File: config.mk
export PLATFORM = asap7
export DESIGN_NAME = decode_unit
export DESIGN_NICKNAME = d
export VERILOG_FILES = /design/src/rtl/decode_unit.sv
export SDC_FILE = /design/constraint.sdc
export NUM_CORES = 1
export LEC_CHECK = 0
export ABC_AREA = 1
export BUFFER_PORTS_ARGS = -buffer_cell BUFx2_ASAP7_75t_R
export CAP_MARGIN = 25
export CORE_ASPECT_RATIO = 0.6
export CORE_MARGIN = 1
export CORE_UTILIZATION = 60
export CORNER = TC
export CTS_CLUSTER_DIAMETER = 8
export CTS_CLUSTER_SIZE = 8
export DETAILED_ROUTE_END_ITERATION = 16
export GPL_TIMING_DRIVEN = 0
export PLACE_DENSITY = 0.89
export SLEW_MARGIN = 20
export SYNTH_ARGS = -nofsm -noshare
export SYNTH_HDL_FRONTEND = slang
export SYNTH_SLANG_ARGS = --single-unit
File: constraint.sdc
# times in ps, capacitances in fF
create_clock -name clk -period 621 [get_ports clk]
set_clock_uncertainty 10 [all_clocks]
set_input_delay 31.05 -clock clk [delete_from_list [all_inputs] [get_ports clk]]
set_output_delay 31.05 -clock clk [all_outputs]
set_load 1 [all_outputs]
File: src/rtl/decode_unit.sv
// Instruction decode stage: registers register-file controls for one instruction per cycle
// and stalls fetch through a per-register scoreboard of pending writebacks.
module decode_unit #(
  parameter int WB_LAT = 3
) (
  input  logic        clk,
  input  logic        reset,
  input  logic        instr_valid,
  input  logic [15:0] instr,
  output logic        instr_ready,
  output logic [2:0]  read_addr1,
  output logic [2:0]  read_addr2,
  output logic [2:0]  write_addr,
  output logic        reg_write,
  output logic        mem_write,
  output logic        src_selection,
  output logic [1:0]  alu_op,
  output logic        valid_out,
  output logic        halted,
  output logic        illegal
);

  typedef enum logic {RUN, HALT} state_t;

  state_t     state_q, state_d;
  logic [2:0] cnt [8];

  logic [3:0] opcode_p0;
  logic [2:0] rd_p0, rs_p0, rt_p0;
  logic       use_rs_p0, use_rt_p0;
  logic       reg_write_p0, mem_write_p0, src_sel_p0;
  logic       halt_p0, illegal_p0;
  logic [1:0] alu_op_p0;
  logic       hazard_p0;
  logic       accept_p0;

  assign opcode_p0 = instr[15:12];
  assign rd_p0     = instr[11:9];
  assign rs_p0     = instr[8:6];
  assign rt_p0     = instr[5:3];

  // Stage p0: combinational decode of the presented word
  always_comb begin
    use_rs_p0    = 1'b0;
    use_rt_p0    = 1'b0;
    reg_write_p0 = 1'b0;
    mem_write_p0 = 1'b0;
    src_sel_p0   = 1'b0;
    halt_p0      = 1'b0;
    illegal_p0   = 1'b0;
    alu_op_p0    = 2'b00;
    case (opcode_p0)
      4'd0: ;
      4'd1, 4'd2, 4'd3, 4'd4: begin
        use_rs_p0    = 1'b1;
        use_rt_p0    = 1'b1;
        reg_write_p0 = 1'b1;
        alu_op_p0    = 2'(opcode_p0 - 4'd1);
      end
      4'd5: begin
        use_rs_p0    = 1'b1;
        reg_write_p0 = 1'b1;
        src_sel_p0   = 1'b1;
      end
      4'd6: begin
        use_rs_p0    = 1'b1;
        reg_write_p0 = 1'b1;
      end
      4'd7: begin
        use_rs_p0    = 1'b1;
        use_rt_p0    = 1'b1;
        mem_write_p0 = 1'b1;
      end
      4'd8:    halt_p0    = 1'b1;
      default: illegal_p0 = 1'b1;
    endcase
  end

  assign hazard_p0 = (use_rs_p0 && (cnt[rs_p0] != 3'd0)) ||
                     (use_rt_p0 && (cnt[rt_p0] != 3'd0));

  always_comb begin
    state_d     = state_q;
    instr_ready = (state_q == RUN) && !hazard_p0;
    accept_p0   = instr_valid && instr_ready;
    if (accept_p0 && halt_p0) state_d = HALT;
  end

  always_ff @(posedge clk) begin
    if (reset) state_q <= RUN;
    else       state_q <= state_d;
  end

  // Writeback countdown per register; a fresh load wins over the decrement
  always_ff @(posedge clk) begin
    for (int i = 0; i < 8; i++) begin
      if (reset)
        cnt[i] <= 3'd0;
      else if (accept_p0 && reg_write_p0 && (rd_p0 == 3'(i)))
        cnt[i] <= 3'(WB_LAT);
      else if (cnt[i] != 3'd0)
        cnt[i] <= cnt[i] - 3'd1;
    end
  end

  // Stage p1: registered controls; bubbles keep addresses and alu_op
  always_ff @(posedge clk) begin
    if (reset) begin
      read_addr1    <= 3'd0;
      read_addr2    <= 3'd0;
      write_addr    <= 3'd0;
      alu_op        <= 2'b00;
      reg_write     <= 1'b0;
      mem_write     <= 1'b0;
      src_selection <= 1'b0;
      valid_out     <= 1'b0;
      halted        <= 1'b0;
      illegal       <= 1'b0;
    end else begin
      valid_out     <= accept_p0;
      reg_write     <= accept_p0 && reg_write_p0;
      mem_write     <= accept_p0 && mem_write_p0;
      src_selection <= accept_p0 && src_sel_p0;
      halted        <= (state_d == HALT);
      if (accept_p0 && illegal_p0) illegal <= 1'b1;
      if (accept_p0) begin
        read_addr1 <= rs_p0;
        read_addr2 <= rt_p0;
        write_addr <= rd_p0;
        alu_op     <= alu_op_p0;
      end
    end
  end

endmodule

Word-level counts from Yosys, hierarchy flattened
Memories as Yosys holds them, arrays and structs flattened.
Cells that the tools add are included.
- register bits after elaboration: 17
- input bits: 19
- logic and storage cells: 170
- memories: 1
- memory bits (writable): 24
- add/sub/neg operators: 9
- bitwise operators: 17
- multiplexer cells: 82
- reductions and logical operators: 36
- eq/ne operators: 15
- memories (memory ; words ; width ; rd ports ; clocked after memory_dff ; write ports ; RTL line ; source):
    cnt ; 8 ; 3 ; 10 ; 0 ; 8 ; 26 ; logic [2:0] cnt [8];
- operator list (cell ; count):
    2-to-1 mux 1 bit ; 65
    2-to-1 mux 3 bit ; 16
    nonzero test 3 bit ; 10
    subtractor 3 x 1 -> 3 bit, second input constant ; 8
    logical AND 1 bit ; 17
    equality test 4 x 3 -> 1 bit, second input constant ; 4
    OR 1 bit ; 16
    equality test 3 bit, second input constant ; 4
    OR reduction 9 bit ; 1
    equality test 4 x 2 -> 1 bit, second input constant ; 2
    OR reduction 7 bit ; 1
    equality test 3 x 2 -> 1 bit, second input constant ; 2
    OR reduction 6 bit ; 1
    OR reduction 5 bit ; 1
    equality test 4 x 1 -> 1 bit, second input constant ; 1
    equality test 4 bit, second input constant ; 1
    logical NOT 4 bit ; 1
    OR reduction 4 bit ; 1
    equality test 3 x 1 -> 1 bit, second input constant ; 1
    logical NOT 3 bit ; 1
    2-to-1 mux 2 bit ; 1
    subtractor 2 x 1 -> 2 bit, second input constant ; 1
    logical NOT 1 bit ; 1
    logical OR 1 bit ; 1
    NOT 1 bit ; 1

Longest topological paths before layout
Gate-level depths: netlist of the first run.
- depth in word-level cells: 15
- gate-level depth with buffers: 13
- gate-level depth less buffers: 12

Worst setup path before layout of the first run
No wires, ideal clock.
- kind: flip-flop to flip-flop
- from: memory cnt[0][0]
- to: memory cnt[2][2]
- slack: 300.2 ps
- cell stages (with the launch flop): 12
- library setup time: 20.1 ps
- data arrival time: 290.7 ps
- period minus slack after synthesis: 320.8 ps
- buffers on the path: 0
- cell sequence: DFFHQNx1 NAND2x2 NOR2x2 AND2x2 NOR2x1 NOR2x1 INVx2 NAND2x2 NAND3x2 NOR2x2 NAND2x2 AND3x2
- RTL lines (item ; RTL line):
    from (decl) ; 26

==> metrics.yaml, run 1 <==
timing:
  timing.hold.ws_ps: 3.20
  worst_pin_slew_ps: 68.4
  fin_crit_ps: 352
  setup_viol: 0
  final_hold_viol_count: 0
  fmax_mhz: 2840
  min_period_over_period_pct: 56.6
  rsz0062_at_grt: "false"
  drv_slew: 0
  fin_setup_tns_ps: 0
  max_slew_margin_pct: 78.6
detailed_routing:
  drt_iter0_markers: 40
  drc: 0
  vias_per_cell: 6.38
  wl_per_cell_um: 1.63
  ant_nets: 0
  wl_um: 603
  dr.pass1.iters: 2
  vias: 2355
flow_run:
  maxCapViolCount: 0
power:
  ir_drop_uv: 2130
  powerDensity_nw_per_um2: 5230
  finalPower_w: 0.000201
  p_leak_nw: 32.4
global_route:
  grt_start_max_net_pins: 12
  grt.overflow.total: 0
  grt_pass1_vias: 2201
  grt_pass1_wl_um: 988
  grt_usage_pct: 8.59
setup_path:
  cp-end-kind: "flip-flop"
  crit_path_start: "cnt[4][0]$_SDFFCE_PN0P_"
  r2r_setup_slack_ps: 269
  timing.rr.start: "cnt[4][0]$_SDFFCE_PN0P_"
  start_kind: "flip-flop"
  crit_fanout: 9
  critPathKind: "flip-flop to flip-flop"
  r2r-end: "cnt[0][2]$_SDFFCE_PN0P_"
  cp.required_ps: 654
  rr_worst_depth: 11
  worst_ep_arrival_time_ps: 385
floorplan:
  dieHeight_um: 7.85
  fp.dieW_um: 11.7
  core_um2: 54.8
  dieArea_um2: 92.1
  initial_core_util_pct: 62.3
  rows: 21
  pin_count: 37
clock_tree:
  numCtsBuffers: 5
  clk_pin_slew_ps: 37
  cts_resized: 0
  cts.path.max_buffers: 2
  cts_tree: "done"
  clock_sinks: 41
  cts_root_buf: "BUFx2"
  clock_latency_ps: 55
  htree_num_levels: 2
logic_synthesis:
  synthArstFlopShare_pct: 0
  yosys_warnings: 1
  synthCells: 284
  synth-simple-area-share_pct: 31.6
  ys.flop_type: "DFFHQNx1"
  yosysUniqueCellTypes: 32
  synth_comb_area_leader: "simple AND/OR/NAND/NOR gates"
  synth.net_count: 303
  yosys.area_share.xor_xnor_pct: 0.469
  synth.ff_latch_count: 41
  avgSynthCellArea_um2: 0.120
  synth_fa_ha_area_share_pct: 0
  synth_seq_area_share_pct: 35.0
  syn_area_um2: 34.2
  synth_compound_area_share_pct: 23.2
finish:
  final_cell_mix: "INVx1, BUFx2, DFFHQNx1"
  drive_gt1_share_pct: 33.3
  n_antenna_cell: 0
  final_cell_area_um2: 38.5
  mostFrequentLayoutCell: "INVx1"
  area_growth_pct: 12.8
  nets: 345
  final_cells: 369
hold_path:
  hp-start: "instr[4]"
  worstHoldEndpoint: "read_addr2[1]$_SDFFE_PP0P_"
  hp-class: "input pin to flip-flop"
  whs_path_depth: 3
place:
  placed_area_um2: 37.6
  place.gp.congestion: 0.556
  hpwl_um: 490
  placed_cells_incl_taps: 357
  io_buffers: 31
run_status:
  status: "finished clean"
-- worst max-delay path by stage --
stage                                    to  slack (ps)  cells past startpoint
finish              cnt[0][2]$_SDFFCE_PN0P_         269                     11
global route        cnt[1][2]$_SDFFCE_PN0P_         256                     11
CTS                 cnt[1][2]$_SDFFCE_PN0P_         271                     11
detailed placement  cnt[1][2]$_SDFFCE_PN0P_         276                     11
global placement    cnt[1][2]$_SDFFCE_PN0P_         283                     11
floorplan           cnt[2][2]$_SDFFCE_PN0P_         300                     11
-- report_power, final --
group	switching [W]	internal [W]	total [W]	leakage (nW)
Clock	0.0000247	0.0000129	0.0000376	0.546
Combinational	0.0000392	0.0000273	0.0000666	22.8
Sequential	0.00000677	0.0000903	0.0000971	9.11
-- stage by stage --
| step | util [%] | setup WS (ps) |
|---|---|---|
| final | 70.3 | 269 |
| after global routing | 70.3 | 256 |
| after CTS | 70.3 | 271 |
| after detailed placement | 68.7 | 276 |
| after global placement | 68.7 | 283 |
| after floorplan | - | 300 |
-- cell families after synthesis --
logic type / after synthesis
buffers and inverters: 65
flip-flops: 41
AO/OA/AOI/OAI: 70
XOR/XNOR: 1
AND/OR/NAND/NOR: 107
-- cell usage after synthesis, drive strengths merged (3+ instances only) --
cell type  count  share of area, %
OAI21         25               8.5
OA21          16               4.8
AND2          14               3.9
DFFHQN        41                35
AND3          15               3.9
INV           58               7.8
NAND3          5               2.7
OR2            7               1.8
AOI21         10               3.4
BUF            7               1.9
OAI22          6               2.6
NOR2          32               9.0
NAND2         28               8.2
OR3            3              0.77
AO21           9               2.3
-- layer usage --
layer | GRT usage [%] | routed length (um)
M2 | 21.5 | 248
M3 | 15.7 | 257
M4 | 2.71 | 79
M5 | 2.25 | 17
M6 | 0 | 0
M7 | 0 | 0
-- flip-flops by register name, summed over array words and instances (netlist names), 2 cells and up --
register and flops:
read_addr1 3, write_addr 3, cnt 24, alu_op 2
read_addr2 3
-- critical path, cell delays in order, from the launching register on --
cell	delay, ps
DFFHQNx1	74
NAND2x2	26
NOR2x2	17
AND2x2	23
NOR2x1	11
OAI21x1	15
INVx2	14
NAND2x2	12
NAND3x2	36
NOR2x2	37
NAND2x1	35
AND2x4	26
-- repair_timing --
action                    4_1_cts  5_1_grt
hold buffers                    4        0
hold endpoints to repair        2        0
setup buffers                   0        0
-- cell type report --
class / instances / area, um^2
Buffer: 7 / 0.642
Clock buffer: 8 / 0.583
Fill cell: 297 / 16.3
Inverter: 58 / 2.67
Multi-Input combinational cell: 178 / 18.9
Sequential cell: 41 / 12.0
Tap cell: 42 / 1.22
Timing Repair Buffer: 35 / 2.55
Power figures use the tool's default switching activity.
==> run 2, diff against run 1 <==
--- a/config.mk
+++ b/config.mk
@@ -10,13 +10,13 @@
 export CAP_MARGIN = 25
 export CORE_ASPECT_RATIO = 0.6
 export CORE_MARGIN = 1
-export CORE_UTILIZATION = 60
+export CORE_UTILIZATION = 58
 export CORNER = TC
 export CTS_CLUSTER_DIAMETER = 8
 export CTS_CLUSTER_SIZE = 8
 export DETAILED_ROUTE_END_ITERATION = 16
 export GPL_TIMING_DRIVEN = 0
-export PLACE_DENSITY = 0.89
+export PLACE_DENSITY = 0.87
 export SLEW_MARGIN = 20
 export SYNTH_ARGS = -nofsm -noshare
 export SYNTH_HDL_FRONTEND = slang
==> constraint.sdc (replaced) <==
# times in ps, capacitances in fF
create_clock -name clk -period 340 [get_ports clk]
set_clock_uncertainty 10 [all_clocks]
set_input_delay 17 -clock clk [delete_from_list [all_inputs] [get_ports clk]]
set_output_delay 17 -clock clk [all_outputs]
set_load 1 [all_outputs]
==> run 2 against run 1 <==
Compared with the run above: largest cell class unchanged; sequential power rose by 81%; clock power is 130% higher; total power up 96%; setup slack got worse by 260 ps.
==> metrics.yaml, run 2 (synthesis gave the netlist of run 1 again) <==
run_status:
  status: "finished clean"
power:
  pwr-share-clk_pct: 22.3  # +3.6 points
  p_leak_nw: 35.2  # +8.4%
  seqPwrFrac_pct: 44.6  # -3.6 points
  p_int_w: 0.000264  # +100%
  ir_drop_uv: 4570  # +110%
  powerDensity_nw_per_um2: 9780  # +87%
  switching_share_pct: 33.2  # -1.9 points
  power_frac_comb_pct: 33.1  # about the same
  netSwitchingPower_w: 0.000131  # +86%
place:
  io_buffers: 31  # unchanged
  place.gp.congestion: 0.543  # -2.4%
  placed_cells_incl_taps: 357  # unchanged
  hpwl_um: 469  # -4.3%
  placed_area_um2: 37.6  # unchanged
finish:
  final_cells: 390  # +5.7%
  n_antenna_cell: 0  # unchanged
  regMostFlops: "cnt"
  mostFrequentLayoutCell: "BUFx2"
  final_cell_area_um2: 40.4  # +5.0%
  largest_reg_flops: 24  # unchanged
  drive_gt1_share_pct: 37.4  # +4.0 points
  nets: 366  # +6.1%
  utilization_pct: 72.6  # +2.3 points
  area_growth_pct: 18.4
  nFillCells: 275  # -7.4%
  final_cell_mix: "BUFx2, INVx1, DFFHQNx1"
floorplan:
  dieHeight_um: 7.94  # +1.3%
  pin_count: 37  # unchanged
  initial_core_util_pct: 61.3  # -1.0 points
  dieArea_um2: 94.6  # +2.7%
  fp.dieW_um: 11.9  # +1.4%
  core_um2: 55.7  # +1.7%
  rows: 21  # unchanged
setup_path:
  critPathKind: "flip-flop to flip-flop"
  cp.required_ps: 373  # -281 ps
  start_kind: "flip-flop"
  worst_ep_arrival_time_ps: 361  # -24 ps
  crit_fanout: 5  # -4
  cp-end-kind: "flip-flop"
clock_tree:
  clock_latency_ps: 55  # about the same
  clock_sinks: 41  # unchanged
  clk_pin_slew_ps: 38  # about the same
  htree_num_levels: 2  # unchanged
  cts_tree: "done"
  cts.path.max_buffers: 2  # unchanged
  cts_root_buf: "BUFx2"
  numCtsBuffers: 5  # unchanged
global_route:
  grt_pass1_vias: 2281  # +3.6%
  grt_use_m2_pct: 20.8  # -0.61 points
  use_m3_pct: 15.3  # -0.44 points
  grt_start_max_net_pins: 13  # +1
  grt_usage_pct: 8.47  # -0.12 points
  grt.overflow.total: 0  # unchanged
  grt_pass1_wl_um: 1000  # +1.3%
  busiest_layer: "M2"
  use_m4_pct: 2.97  # +0.26 points
detailed_routing:
  drt_iter0_markers: 15  # -63%
  vias: 2379  # +1.0%
  dr.pass1.iters: 4  # +2
  wl_um: 586  # -2.8%
  wl_per_cell_um: 1.50  # -8.1%
  drc: 0  # unchanged
  ant_nets: 0  # unchanged
  vias_per_cell: 6.10  # -4.4%
timing:
  rsz0062_at_grt: "false"
  setup_viol: 0  # unchanged
  final_hold_viol_count: 0  # unchanged
  fmax_mhz: 3060  # +7.5%
  worst_pin_slew_ps: 67.9  # -0.472 ps
  drv_slew: 0  # unchanged
  fin_crit_ps: 327  # -24.4 ps
  max_slew_margin_pct: 78.8  # +0.15 points
  min_period_over_period_pct: 96.3  # +40 points
flow_run:
  maxCapViolCount: 0  # unchanged
hold_path:
  hp-class: "input pin to flip-flop"
-- run 2: area by class of cell --
type                            instances  area (um^2)  share of cell area [%]
Inverter                               58         2.67                    6.60
Multi-Input combinational cell        178         18.9                    46.7
Sequential cell                        41         12.0                    29.6
Clock buffer                            8        0.846                    2.09
Timing Repair Buffer                   56         4.21                    10.4
Tap cell                               42         1.22                    3.03
Buffer                                  7        0.642                    1.59
-- run 2: timing repair --
| action | in CTS | in global routing |
|---|---|---|
| endpoints found under the setup margin | 4 | 0 |
| setup buffers | 9 | 0 |
| hold buffers | 16 | 0 |
| gates resized for setup | 0 | 0 |
| endpoints found under the hold margin | 25 | 0 |
-- run 2: routing by layer --
metal  share of wire (%)  wire (um)
M2                    43        254
M3                    42        246
M4                    12         68
M5                   2.9         17
M6                     0          0
M7                     0          0
-- run 2: path summary, 6_finish.rpt --
| kind | startpoint | slack (ps) | endpoint | cells past startpoint |
|---|---|---|---|---|
| worst max-delay path | cnt[6][1]$_DFFE_PP_ | 13 | cnt[0][2]$_SDFFCE_PN0P_ | 10 |
| worst min-delay path | instr[13] | 2 | src_selection$_SDFF_PP0_ | 5 |
| worst max register to register | cnt[6][1]$_DFFE_PP_ | 13 | cnt[0][2]$_SDFFCE_PN0P_ | 10 |
| worst min register to register | illegal$_SDFFE_PP0P_ | 42 | illegal$_SDFFE_PP0P_ | 1 |
-- run 2: per-stage QoR --
stage	TNS [ps]	power [W]	hold WS, ps	setup WS (ps)
final	0	0.000395	2.21	12.7
after global routing	0	0.000409	2.33	0.249
after CTS	0	0.000397	1.02	16.0
after detailed placement	-3.88	0.000305	33.1	-1.70
after global placement	-0.0413	0.000303	32.7	-0.0413
after floorplan	0	0.000284	9.57	19.2
-- run 2: power groups by stage --
stage	registers, W	clock network [W]	logic [W]
after detailed placement	0.000184	0	0.000121
after floorplan	0.000183	0	0.000101
after global placement	0.000184	0	0.000119
after CTS	0.000176	0.0000891	0.000131
after global routing	0.000177	0.0000945	0.000138
final	0.000176	0.0000882	0.000131
-- run 2: critical path, stage by stage, from the launching register on --
cell	delay, ps
DFFHQNx1	70
NAND2x1	30
NOR2x1	24
OAI21x1	18
NAND2x1	12
AOI21x1	14
AOI21x1	17
NAND3x2	30
NOR2x2	31
NAND2x1	31
AND2x4	25
==> run 3, diff against run 2 <==
--- a/config.mk
+++ b/config.mk
@@ -10,14 +10,14 @@
 export CAP_MARGIN = 25
 export CORE_ASPECT_RATIO = 0.6
 export CORE_MARGIN = 1
-export CORE_UTILIZATION = 58
+export CORE_UTILIZATION = 62
 export CORNER = TC
 export CTS_CLUSTER_DIAMETER = 8
 export CTS_CLUSTER_SIZE = 8
 export DETAILED_ROUTE_END_ITERATION = 16
 export GPL_TIMING_DRIVEN = 0
-export PLACE_DENSITY = 0.87
-export SLEW_MARGIN = 20
+export PLACE_DENSITY = 0.91
+export SLEW_MARGIN = 30
 export SYNTH_ARGS = -nofsm -noshare
 export SYNTH_HDL_FRONTEND = slang
 export SYNTH_SLANG_ARGS = --single-unit
==> constraint.sdc (replaced) <==
# times in ps, capacitances in fF
create_clock -name clk -period 380 [get_ports clk]
set_clock_uncertainty 10 [all_clocks]
set_input_delay 19 -clock clk [delete_from_list [all_inputs] [get_ports clk]]
set_output_delay 19 -clock clk [all_outputs]
set_load 1 [all_outputs]
==> run 3 against run 2 <==
Compared with the run above: total power down 16%; clock power down 29%; critical path depth up 1; die area down 5.1%; non-clock buffer count down 10.
==> metrics.yaml, run 3 (synthesis gave the netlist of run 1 again) <==
finish:
  regMostFlops: "cnt"
  drive_gt1_share_pct: 35.5  # -1.9 points
  largest_reg_flops: 24  # unchanged
  mostFrequentLayoutCell: "BUFx2"
  final_cell_area_um2: 39.3  # -2.8%
  n_antenna_cell: 0  # unchanged
  final_cell_mix: "BUFx2, INVx1, DFFHQNx1"
  utilization_pct: 76.6  # +4.0 points
  nets: 356  # -2.7%
  area_growth_pct: 15.1
floorplan:
  initial_core_util_pct: 66.6  # +5.3 points
  rows: 20  # -4.8%
  dieHeight_um: 7.75  # -2.5%
  dieArea_um2: 89.7  # -5.1%
  fp.dieW_um: 11.6  # -2.7%
  core_um2: 51.3  # -7.9%
  pin_count: 37  # unchanged
place:
  io_buffers: 31  # unchanged
  placed_area_um2: 37.6  # -0.16%
  hpwl_um: 471  # +0.45%
  place.gp.congestion: 0.551  # +1.5%
timing:
  final_hold_viol_count: 0  # unchanged
  drv_slew: 0  # unchanged
  fin_crit_ps: 349  # +22.0 ps
  fin_setup_tns_ps: 0  # unchanged
  rsz0062_at_grt: "false"
  worst_pin_slew_ps: 68.0  # +0.0440 ps
  timing.hold.ws_ps: 2.04  # -0.167 ps
  fmax_mhz: 2860  # -6.3%
  setup_viol: 0  # unchanged
  min_period_over_period_pct: 91.9  # -4.3 points
  max_slew_margin_pct: 78.8  # about the same
clock_tree:
  cts.path.max_buffers: 2  # unchanged
  clock_latency_ps: 54  # about the same
  cts_tree: "done"
  cts_root_buf: "BUFx2"
  clk_pin_slew_ps: 37  # -2 ps
  htree_num_levels: 2  # unchanged
  postCtsSetupRepairBufs: 0  # -9
  numCtsBuffers: 5  # unchanged
  clock_sinks: 41  # unchanged
setup_path:
  timing.rr.start: "cnt[4][0]$_SDFFCE_PN0P_"
  critPathKind: "flip-flop to flip-flop"
  r2r_setup_slack_ps: 31  # +18 ps
  crit_fanout: 9  # +4
  r2r-end: "cnt[0][2]$_SDFFCE_PN0P_"
  worst_ep_arrival_time_ps: 383  # +22 ps
  rr_worst_depth: 11  # +1
  start_kind: "flip-flop"
  cp-end-kind: "flip-flop"
  cp.required_ps: 413  # +40 ps
global_route:
  grt.overflow.total: 0  # unchanged
  grt_start_max_net_pins: 13  # unchanged
  grt_pass1_vias: 2231  # -2.2%
  grt_usage_pct: 8.68  # +0.21 points
  grt_pass1_wl_um: 995  # -0.60%
detailed_routing:
  drc: 0  # unchanged
  ant_nets: 0  # unchanged
  drt_iter0_markers: 37  # +22
  vias_per_cell: 6.24  # +2.3%
  m2_length_um: 243  # -4.3%
  dr.pass1.iters: 3  # -1
  vias: 2359  # -0.84%
  wl_m4_um: 74  # +8.8%
  wl_per_cell_um: 1.57  # +4.8%
  wl_m3_um: 262  # +6.5%
  wl_um: 595  # +1.5%
power:
  powerDensity_nw_per_um2: 8450  # -14%
  p_leak_nw: 33.3  # -5.4%
  ir_drop_uv: 3630  # -21%
hold_path:
  hp-class: "input pin to flip-flop"
  hp-start: "instr[15]"
  worstHoldEndpoint: "mem_write$_SDFF_PP0_"
  whs_path_depth: 4  # -1
flow_run:
  maxCapViolCount: 0  # unchanged
run_status:
  status: "finished clean"
## run 3: critical path, cell delays in order, from the launching register on
cell	delay [ps]
DFFHQNx1	74
NAND2x2	27
NOR2x2	17
AND2x2	23
NOR2x1	12
OAI21x1	15
INVx2	14
NAND2x2	12
NAND3x2	35
NOR2x2	36
NAND2x1	34
AND2x4	26
## run 3: cell type report
| class | count | area, um^2 |
|---|---|---|
| repair buffers | 46 | 3.35 |
| clock buffers | 7 | 0.554 |
| fillers | 257 | 12.0 |
| flip-flops and latches | 41 | 12.0 |
| multi-input cells | 178 | 18.9 |
| inverters | 58 | 2.67 |
| plain buffers | 7 | 0.642 |
| clock inverters | 1 | 0.0729 |
| well taps | 40 | 1.17 |
## run 3: through the flow
stage               cells  power, W  setup WS [ps]
global placement      355  0.000271           39.7
floorplan             284  0.000254           59.2
CTS                   378  0.000333           28.7
detailed placement    355  0.000273           36.5
finish                378  0.000332           30.7
global route          378  0.000343           14.8
## run 3: repair_timing
action	in CTS	in global routing
hold buffers	15	0
endpoints found under the setup margin	0	0
hold endpoints to repair	18	0
gates resized for setup	0	0
## run 3: worst max path at each step
stage,from,end,slack [ps]
after floorplan,cnt[0][0]$_DFFE_PP_,cnt[2][2]$_SDFFCE_PN0P_,59
after global placement,cnt[4][0]$_SDFFCE_PN0P_,cnt[0][2]$_SDFFCE_PN0P_,40
after detailed placement,cnt[0][0]$_DFFE_PP_,cnt[0][2]$_SDFFCE_PN0P_,36
after CTS,cnt[4][0]$_SDFFCE_PN0P_,cnt[0][2]$_SDFFCE_PN0P_,29
after global routing,cnt[0][0]$_DFFE_PP_,cnt[0][2]$_SDFFCE_PN0P_,15
final,cnt[4][0]$_SDFFCE_PN0P_,cnt[0][2]$_SDFFCE_PN0P_,31
## run 3: layer usage
| metal | up-vias | part of all wire, % | track usage (%) |
|---|---|---|---|
| M2 | 1205 | 41 | 21.0 |
| M3 | 140 | 44 | 16.4 |
| M1 | 998 | - | - |
| M7 | - | 0 | 0 |
| M6 | 0 | 0 | 0 |
| M4 | 16 | 12 | 2.85 |
| M5 | 0 | 2.5 | 2.04 |
## run 3: where the power goes
group	internal, W	switching, W	total [W]
sequential	0.000148	0.0000110	0.000159
clock	0.0000218	0.0000408	0.0000626
combinational	0.0000461	0.0000647	0.000111
total	0.000216	0.000117	0.000332
